**config.mk**
```make
export PLATFORM = asap7
export DESIGN_NAME = sram_arbiter
export DESIGN_NICKNAME = d
export VERILOG_FILES = /design/src/rtl/sram_arb_pkg.sv /design/src/rtl/sram_arb_pick.sv /design/src/rtl/sram_arbiter.sv
export SDC_FILE = /design/constraint.sdc
export NUM_CORES = 1
export LEC_CHECK = 0
export ABC_AREA = 0
export CAP_MARGIN = 10
export CORE_ASPECT_RATIO = 0.6
export CORE_UTILIZATION = 30
export CORNER = BC
export CTS_BUF_LIST = BUFx8_ASAP7_75t_R
export DETAILED_ROUTE_END_ITERATION = 8
export DONT_BUFFER_PORTS = 1
export HOLD_SLACK_MARGIN = 8.0
export PLACE_DENSITY_LB_ADDON = 0.3
export SLEW_MARGIN = 10
export SYNTH_ARGS = -nofsm -noshare
export SYNTH_HDL_FRONTEND = slang
export SYNTH_SLANG_ARGS = --single-unit
```
**constraint.sdc**
```tcl
# times in ps, capacitances in fF
create_clock -name clk -period 310 [get_ports clk]
set_clock_uncertainty 15 [all_clocks]
set_input_delay 93 -clock clk [delete_from_list [all_inputs] [get_ports clk]]
set_output_delay 93 -clock clk [all_outputs]
set_load 10 [all_outputs]
```
**src/rtl/sram_arb_pkg.sv**
```systemverilog
// Shared types and constants for the two-port external SRAM arbiter.
// Optional build macro used by the arbiter: SRAM_ARB_ROUND_ROBIN_EN.
package sram_arb_pkg;

    typedef enum logic [1:0] {
        ST_IDLE,
        ST_SETUP,
        ST_STROBE,
        ST_HOLD
    } arb_state_e;

    localparam int NUM_PORTS = 2;
    localparam int WAIT_W    = 4;
    localparam int CHIP0     = 0;
    localparam int CHIP1     = 1;
    localparam int LANE_W    = 16;

    // A chip is selected when either of its two byte enables is set.
    function automatic logic [1:0] chip_en(input logic [3:0] be);
        return {|be[3:2], |be[1:0]};
    endfunction

endpackage

```
**src/rtl/sram_arb_pick.sv**
```systemverilog
// Combinational winner selection between the two SRAM requesters.
// With SRAM_ARB_ROUND_ROBIN_EN a tie goes to prio; otherwise port 0 always wins.
module sram_arb_pick
    import sram_arb_pkg::*;
(
    input  logic [NUM_PORTS-1:0] req,
    input  logic                 prio,
    output logic                 valid,
    output logic                 winner
);

    always_comb begin
        valid  = |req;
        winner = 1'b0;
`ifdef SRAM_ARB_ROUND_ROBIN_EN
        if (req == 2'b11) begin
            winner = prio;
        end else begin
            winner = req[1];
        end
`else
        winner = ~req[0] & req[1];
`endif
    end

`ifndef SRAM_ARB_ROUND_ROBIN_EN
    logic unused_prio;
    assign unused_prio = prio;
`endif

endmodule

```
**src/rtl/sram_arbiter.sv**
```systemverilog
// Two-requester arbiter and setup/strobe/hold sequencer for the 32-bit async SRAM pair.
// Build macro SRAM_ARB_ROUND_ROBIN_EN selects round-robin tie-break instead of fixed priority.
//
// state     | meaning
// ----------+--------------------------------------------------------------
// ST_IDLE   | no access; pick a winner and latch its request
// ST_SETUP  | address, CE, byte lanes (and write data) settle; strobes high
// ST_STROBE | /OE or /WE low for WAIT_CYCLES cycles; read data taken on last
// ST_HOLD   | strobes high, address/CE/data held; ack to the winner
module sram_arbiter
    import sram_arb_pkg::*;
#(
    parameter int WAIT_CYCLES = 2
) (
    input  logic        clk,
    input  logic        reset_n,
    input  logic [1:0]  req,
    input  logic [1:0]  we,
    input  logic [17:0] addr0,
    input  logic [17:0] addr1,
    input  logic [3:0]  be0,
    input  logic [3:0]  be1,
    input  logic [31:0] wdata0,
    input  logic [31:0] wdata1,
    output logic [1:0]  ack,
    output logic [31:0] rdata,
    output logic [17:0] ram_addr,
    input  logic [31:0] ram_data_read,
    output logic [31:0] ram_data_write,
    output logic        ram_data_is_output,
    output logic [1:0]  ram_ce_n,
    output logic [1:0]  ram_ub_n,
    output logic [1:0]  ram_lb_n,
    output logic [1:0]  ram_we_n,
    output logic [1:0]  ram_oe_n
);

    localparam logic [WAIT_W-1:0] CNT_LOAD = WAIT_W'(WAIT_CYCLES - 1);

    arb_state_e        state_q, state_d;
    logic [WAIT_W-1:0] cnt_q, cnt_d;
    logic              port_q, port_d;
    logic              we_q, we_d;
    logic [17:0]       addr_q, addr_d;
    logic [3:0]        be_q, be_d;
    logic [31:0]       wdata_q, wdata_d;
    logic [31:0]       rdata_q, rdata_d;

    logic              pick_valid;
    logic              pick_winner;
    logic              prio_sel;
    logic [1:0]        en;
    logic              active;
    logic              strobe;

`ifdef SRAM_ARB_ROUND_ROBIN_EN
    logic prio_q, prio_d;
    assign prio_sel = prio_q;
`else
    assign prio_sel = 1'b0;
`endif

    sram_arb_pick u_pick (
        .req    (req),
        .prio   (prio_sel),
        .valid  (pick_valid),
        .winner (pick_winner)
    );

    always_ff @(posedge clk) begin
        if (!reset_n) begin
            state_q <= ST_IDLE;
            cnt_q   <= '0;
            port_q  <= 1'b0;
            we_q    <= 1'b0;
            addr_q  <= '0;
            be_q    <= '0;
            wdata_q <= '0;
            rdata_q <= '0;
`ifdef SRAM_ARB_ROUND_ROBIN_EN
            prio_q  <= 1'b0;
`endif
        end else begin
            state_q <= state_d;
            cnt_q   <= cnt_d;
            port_q  <= port_d;
            we_q    <= we_d;
            addr_q  <= addr_d;
            be_q    <= be_d;
            wdata_q <= wdata_d;
            rdata_q <= rdata_d;
`ifdef SRAM_ARB_ROUND_ROBIN_EN
            prio_q  <= prio_d;
`endif
        end
    end

    always_comb begin
        state_d = state_q;
        cnt_d   = cnt_q;
        port_d  = port_q;
        we_d    = we_q;
        addr_d  = addr_q;
        be_d    = be_q;
        wdata_d = wdata_q;
        rdata_d = rdata_q;
`ifdef SRAM_ARB_ROUND_ROBIN_EN
        prio_d  = prio_q;
`endif
        case (state_q)
            ST_IDLE: begin
                if (pick_valid) begin
                    state_d = ST_SETUP;
                    port_d  = pick_winner;
                    we_d    = we[pick_winner];
                    addr_d  = pick_winner ? addr1  : addr0;
                    be_d    = pick_winner ? be1    : be0;
                    wdata_d = pick_winner ? wdata1 : wdata0;
`ifdef SRAM_ARB_ROUND_ROBIN_EN
                    prio_d  = ~pick_winner;
`endif
                end
            end
            ST_SETUP: begin
                cnt_d   = CNT_LOAD;
                state_d = ST_STROBE;
            end
            ST_STROBE: begin
                if (cnt_q == '0) begin
                    state_d = ST_HOLD;
                    // Lanes of unselected chips are floating, so they keep the previous read.
                    if (!we_q) begin
                        if (en[CHIP0]) rdata_d[LANE_W*CHIP0 +: LANE_W] = ram_data_read[LANE_W*CHIP0 +: LANE_W];
                        if (en[CHIP1]) rdata_d[LANE_W*CHIP1 +: LANE_W] = ram_data_read[LANE_W*CHIP1 +: LANE_W];
                    end
                end else begin
                    cnt_d = cnt_q - 1'b1;
                end
            end
            ST_HOLD: begin
                state_d = ST_IDLE;
            end
            default: begin
                state_d = ST_IDLE;
            end
        endcase
    end

    assign en     = chip_en(be_q);
    assign active = (state_q != ST_IDLE);
    assign strobe = (state_q == ST_STROBE);

    assign ram_addr           = addr_q;
    assign ram_data_write     = wdata_q;
    assign ram_data_is_output = active & we_q;
    assign ram_ce_n           = active ? ~en : 2'b11;
    assign ram_lb_n           = active ? ~{be_q[2], be_q[0]} : 2'b11;
    assign ram_ub_n           = active ? ~{be_q[3], be_q[1]} : 2'b11;
    assign ram_oe_n           = (strobe && !we_q) ? ~en : 2'b11;
    assign ram_we_n           = (strobe &&  we_q) ? ~en : 2'b11;
    assign ack                = (state_q == ST_HOLD) ? (port_q ? 2'b10 : 2'b01) : 2'b00;
    assign rdata              = rdata_q;

endmodule

```
==> results_dict.tcl, run 1 <==
set metrics [dict create \
    status "complete, no violations" \
    max_stage_delay_ps 47 \
    grt_setup_unrepaired "no" \
    floorplan.die.width_um 21.4 \
    power.share.combinational 0.319 \
    worstHoldStart "req[0]" \
    dr_wl_m4_um 276 \
    crit_arrival_ps 182 \
    proportion_of_power_drawn_by_flip_flops_and_latches 0.429 \
    synthesis.area_um2 67.7 \
    worstPathCellList "INVx1 -> OR3x1 -> AO21x1" \
    critPathKind "reg -> out" \
    worst_ep_required_time_ps 202 \
    post_route_cells_drive_above_1_share 0.294 \
    finalInstanceArea_um2 69.9 \
    clk_latency_worst_skew_pair_ps 43 \
    synth_comb_area_leader "compound AO/OA/AOI/OAI gates" \
    detailedPlacementHpwl_mm 1.27 \
    p_int_uw 839 \
    rr_worst_depth 6 \
    place.port_buffers 0 \
    min_delay_worst_endpoint "port_q$_SDFFE_PN0P_" \
    ctsLongestPathBuffers 2 \
    drv_cap 0 \
    detailedRoute.firstPassIterationCount 4 \
    worst_slack_ps 20.1 \
    htree_depth 3 \
    normalized_max_slew_margin 0.671 \
    viasPerCell 7.64 \
    grt_util_all_layers 0.0691 \
    wl_per_cell_um 2.67 \
    detail-route-antenna-nets 0 \
    synth-simple-area-share 0.227 \
    globalplace.congestion 0.559 \
    power.static_leakage_uw 0.0439 \
    clock_sinks 94 \
    p_sw_frac 0.375 \
    post_synth_cell_types 21 \
    floorplan.io_pins 241 \
    power_frac_clock 0.252 \
    via_count 4818 \
    synth_seq_cells 94 \
    m3_wl_um 648 \
    timing.hold.worst_path_depth 2 \
    design.die.area_um2 292 \
    ctsRootBufferMaster "BUFx8" \
    highest_attainable_clock_frequency_mhz 3450 \
    synth_nets 714 \
    power_per_cell_area_nw_per_um2 19200 \
    syn_to_final_growth_pct 3.14 \
    wire_length_of_the_first_global_routing_pass_mm 2.49 \
    post-route-period-util 0.935 \
    dpl_cell_area_um2 67.5 \
    detailedRoute.firstIterationViolations 79 \
    reg2reg_to "we_q$_SDFFE_PN0P_" \
    grt_pass1_vias 4604 \
    finalCriticalPeriod_ps 290 \
    netSwitchingPower_uw 503 \
    crit_path_start_kind "flip-flop" \
    rows 42 \
    clk_pin_slew_worst_paths_ps 15 \
    detailedPlace.worstSlack_ps 62.4 \
    fin_setup_tns_ps 0 \
    crit_fanout 6 \
    timing.reg2reg.setup_slack_ps 76 \
    post-route-util 0.319 \
    cts_repair_resize_count 0 \
    compound_gate_fraction_of_synth_area 0.252 \
    layout.nets 688 \
    yosysWarningCount 1 \
    post-cts-setup-buffers 0 \
    tritoncts "done" \
    post_synthesis_area_per_instance_um2 0.119 \
    synth_fa_ha_area_frac 0.00194 \
    critical_path.reg2reg.startpoint "state_q[1]$_SDFFE_PN0P_" \
    synth_seq_area_share 0.405 \
    fill_cells 1032 \
    post-route-drc-count 0 \
    timing_max_transition_violations_final 0 \
    route.layer.m2.wl_um 620 \
    dieHeight_um 13.6 \
    placeableCoreArea_um2 219 \
    holdWs_ps 40.8 \
    grt_remaining_overflow 0 \
    syn_inst 568 \
    tightest_slew_ps 105 \
    hold_buffer_count_at_cts 0 \
    slowest_stage "DFFHQNx1" \
    setup_viol_count_final 0 \
    report.final.hold_viol_count 0 \
    effective_utilization_at_floorplan 0.309 \
    synth-xor-area-share 0 \
    grt_start_max_net_pins 95 \
    antenna_cells_inserted 0 \
    min_path_type "in -> reg" \
    worstSetupEndpointType "output port" \
    ir_drop_uv 4720 \
    cts_buffers 9 \
    finalWirelength_mm 1.69 \
]
-- metal layers --
layer	global-route usage	vias up	part of all wire
M7	0	-	0
M6	0	0	0
M5	0.0318	0	0.084
M4	0.0559	147	0.16
M3	0.115	390	0.38
M2	0.141	2432	0.37
M1	-	1849	-
-- worst max path at each step --
stage	to	startpoint	slack [ps]	depth (start not counted)
global route	ram_we_n[0]	state_q[0]$_SDFFE_PN0P_	13	3
floorplan	ram_we_n[0]	state_q[0]$_SDFFE_PN0P_	66	3
global placement	ram_addr[15]$_SDFFE_PN0P_	req[0]	65	5
finish	ram_we_n[0]	state_q[0]$_SDFFE_PN0P_	20	3
detailed placement	ram_addr[15]$_SDFFE_PN0P_	req[0]	62	5
CTS	ram_we_n[0]	state_q[0]$_SDFFE_PN0P_	18	3
-- cells in the mapped netlist, drive strengths merged --
cell,count,share of area
OA21,6,0.0090
OAI21,1,0.0017
INV,93,0.060
BUF,47,0.054
AO32,1,0.0017
AND4,4,0.0062
OR3,3,0.0039
NOR2,1,0.0013
AND3,61,0.079
NAND2,63,0.081
AO21,65,0.084
AND5,2,0.0086
OA211,89,0.15
MAJ,1,0.0019
DFFHQN,94,0.40
OR2,32,0.041
AOI211,1,0.0026
AND2,4,0.0052
-- layout make-up --
class | instances | area, um2 | share of cell area
tap | 84 | 2.45 | 0.0351
timing repair buffer | 10 | 1.05 | 0.0150
inverter | 93 | 4.07 | 0.0582
clock inverter | 5 | 0.394 | 0.00563
sequential | 94 | 27.4 | 0.392
multi-input combinational | 334 | 32.6 | 0.466
clock buffer | 11 | 1.92 | 0.0275
-- layout by cell type, fill, tap and decap left out, types with 2 or more instances in the layout --
| cell type | count |
|---|---|
| OA211x2 | 89 |
| INVx2 | 2 |
| DFFHQNx1 | 94 |
| INVx4 | 2 |
| AND2x2 | 4 |
| BUFx3 | 7 |
| NAND2x1 | 63 |
| INVx1 | 93 |
| BUFx6f | 3 |
| OR2x2 | 32 |
| AND3x1 | 61 |
| AND5x2 | 2 |
| AND4x1 | 3 |
| OR3x1 | 3 |
| OA21x2 | 6 |
| AO21x1 | 65 |
| BUFx8 | 11 |
-- cells by family after synthesis --
logic type / after synthesis
buffers and inverters: 140
AND/OR/NAND/NOR: 170
flip-flops: 94
adder cells (fa/ha/maj): 1
AO/OA/AOI/OAI: 163
-- sequential cells by signal, summed over array words and instances, names as in the netlist --
name,cells
ram_data_write,32
rdata,32
ram_addr,18
be_q,4
cnt_q,4
state_q,2
port_q,1
we_q,1
-- power groups by stage --
| stage | clock [uW] | sequential, uW | combinational, uW |
|---|---|---|---|
| floorplan | 0 | 586 | 422 |
| global placement | 0 | 591 | 427 |
| detailed placement | 0 | 591 | 428 |
| CTS | 346 | 577 | 429 |
| global route | 359 | 580 | 443 |
| finish | 338 | 576 | 427 |
-- through the flow --
step | std cells | power [uW]
finish | 631 | 1340
global route | 631 | 1380
CTS | 631 | 1350
detailed placement | 615 | 1020
global placement | 615 | 1020
floorplan | 568 | 1010
-- critical path: cells and delay by family, from the launching register on --
kind | cells | cell delay, ps
compound gates | 1 | 41
buf+inv | 1 | 22
flops | 1 | 47
simple gates | 1 | 27
Power figures use the tool's default switching activity.
==> run 2: changes to the inputs <==
--- a/config.mk
+++ b/config.mk
@@ -18,4 +18,6 @@
 export SLEW_MARGIN = 10
 export SYNTH_ARGS = -nofsm -noshare
 export SYNTH_HDL_FRONTEND = slang
+export SYNTH_HIERARCHICAL = 1
+export SYNTH_MINIMUM_KEEP_SIZE = 0
 export SYNTH_SLANG_ARGS = --single-unit
==> run 2 against run 1 <==
Clock-buffer cell count unchanged. Final area rose by 7.1%. Sequential share of layout area down 2.6 points. Register-to-register slack improved by 6 ps. Critical path type unchanged. Largest power group unchanged.
==> results_dict.tcl, run 2 <==
set metrics [dict create \
    critPathKind "reg -> out" \
    grt_setup_unrepaired "no" \
    ir_drop_uv 3470 \
    synth_seq_cells 94 \
    detail-route-antenna-nets 0 \
    design.die.area_um2 312 \
    power.static_leakage_uw 0.0486 \
    worst_ep_required_time_ps 202 \
    post-route-period-util 0.932 \
    detailedRoute.firstPassIterationCount 4 \
    grt_util_all_layers 0.0676 \
    post-route-drc-count 0 \
    place.port_buffers 0 \
    effective_utilization_at_floorplan 0.306 \
    placeableCoreArea_um2 239 \
    critical_path.reg2reg.startpoint "state_q[1]$_SDFFE_PN0P_" \
    yosysWarningCount 33 \
    asyncSetResetFlopFracSynth 0 \
    via_count 5013 \
    reg2reg_to "rdata[20]$_SDFFE_PN0P_" \
    ctsRootBufferMaster "BUFx8" \
    m3_wl_um 681 \
    grt_start_max_net_pins 93 \
    fin_total_pwr_uw 1360 \
    final_common_cell "DFFHQNx1" \
    post_synth_cell_types 28 \
    synthesis.area_um2 73.0 \
    clk_latency_worst_skew_pair_ps 42 \
    power_per_cell_area_nw_per_um2 18100 \
    tightest_slew_ps 177 \
    report.final.hold_viol_count 0 \
    timing.hold.worst_path_depth 2 \
    globalplace.congestion 0.553 \
    route.layer.m2.wl_um 657 \
    finalWirelength_mm 1.76 \
    post-cts-setup-buffers 0 \
    syn_to_final_growth_pct 2.52 \
    floorplan.io_pins 241 \
    yosys.cell_count.top_type "DFFHQNx1" \
    crit_fanout 15 \
    detailedPlacementHpwl_mm 1.32 \
    drv_cap 0 \
    antenna_cells_inserted 0 \
    timing_max_transition_violations_final 0 \
    dominantRegCellSynth "DFFHQNx1" \
    post_route_cells_drive_above_1_share 0.350 \
    fill_cells 1085 \
    finalCriticalPeriod_ps 289 \
    ctsLongestPathBuffers 2 \
    worstSetupEndpointType "output port" \
    dr_wl_m4_um 247 \
    crit_arrival_ps 181 \
    synth_top_area_cell "DFFHQNx1" \
    synth_top_area_frac 0.375 \
    fin_setup_tns_ps 0 \
    min_delay_worst_endpoint "ram_data_write[2]$_SDFFE_PN0P_" \
    highest_attainable_clock_frequency_mhz 3460 \
    synth_top_cells_by_count "DFFHQNx1, INVx1, NAND2x1, AND2x2, AO21x1" \
    status "complete, no violations" \
    wl_per_cell_um 2.77 \
    wire_length_of_the_first_global_routing_pass_mm 2.61 \
    dieHeight_um 14.1 \
    floorplan.die.width_um 22.1 \
    min_path_type "reg -> reg" \
    htree_depth 3 \
    detailedRoute.firstIterationViolations 158 \
    synth_seq_area_share 0.375 \
    rr_worst_depth 4 \
    setup_viol_count_final 0 \
    rows 44 \
    viasPerCell 7.87 \
    timing.reg2reg.setup_slack_ps 82 \
    post_synthesis_area_per_instance_um2 0.127 \
    layout.cells.most_common_list "DFFHQNx1, INVx1, NAND2x1" \
    normalized_max_slew_margin 0.448 \
    netlist_top_cells_area "DFFHQNx1, OA221x2, OA211x2" \
    grt_pass1_vias 4911 \
    layout.nets 691 \
    grt_remaining_overflow 0 \
    cts_buffers 9 \
    crit_path_start_kind "flip-flop" \
    cts_repair_resize_count 0 \
    tritoncts "done" \
    clk_pin_slew_worst_paths_ps 14 \
    dpl_cell_area_um2 72.7 \
    finalInstanceArea_um2 74.9 \
    worstHoldStart "ram_data_write[2]$_SDFFE_PN0P_" \
    clock_sinks 94 \
    hold_buffer_count_at_cts 0 \
    syn_inst 576 \
]
[run 2: cell type report]
type | instances | area [um2] | share of cell area
Timing Repair Buffer | 13 | 1.43 | 0.0191
Multi-Input combinational cell | 333 | 37.1 | 0.496
Clock inverter | 4 | 0.277 | 0.00370
Tap cell | 88 | 2.57 | 0.0343
Inverter | 94 | 4.16 | 0.0555
Clock buffer | 11 | 1.92 | 0.0257
Sequential cell | 94 | 27.4 | 0.366
[run 2: worst max-delay path by stage]
stage                                  from                              end  slack, ps  cells past startpoint
finish              state_q[0]$_SDFFE_PN0P_               ram_data_is_output         21                      3
global placement                     req[0]             be_q[3]$_SDFFE_PN0P_         41                      6
global route        state_q[0]$_SDFFE_PN0P_               ram_data_is_output         16                      3
floorplan           state_q[0]$_SDFFE_PN0P_                      ram_we_n[1]         64                      4
CTS                 state_q[0]$_SDFFE_PN0P_               ram_data_is_output         19                      3
detailed placement                   req[0]  ram_data_write[23]$_SDFFE_PN0P_         38                      6
[run 2: cell families (layout without fill, tap and decap cells)]
group	count (synthesis)	count (layout)	synth area share
compound gates	155	155	0.276
flops	94	94	0.375
simple gates	177	177	0.228
other cells	1	0	0.000599
buf+inv	148	122	0.118
fa+ha+maj	1	1	0.00180
[run 2: layer usage]
metal	global-route usage	vias up	part of all wire
M1	-	1889	-
M2	0.144	2582	0.37
M3	0.113	390	0.39
M4	0.0426	152	0.14
M5	0.0374	0	0.10
M6	0	0	0
M7	0	-	0
[run 2: power by group]
part | total, uW | switching [uW] | internal, uW
Sequential | 578 | 39.1 | 538
Combinational | 452 | 313 | 139
Clock | 327 | 161 | 166
Total | 1360 | 513 | 844
[run 2: critical path, cell delays in order (launching register included)]
cell and delay (ps):
DFFHQNx1 47, BUFx3 31, AND2x2 25, NOR2x1 33
[run 2: through the flow]
step	utilization	hold slack (ps)	cells	setup slack (ps)
4_1_cts	0.314	41.1	637	19.5
6_report	0.314	42.1	637	20.9
3_3_place_gp	0.304	41.5	622	41.2
2_1_floorplan	-	40.5	575	63.8
5_1_grt	0.314	43.1	637	15.8
3_5_place_dp	0.304	41.1	622	38.2
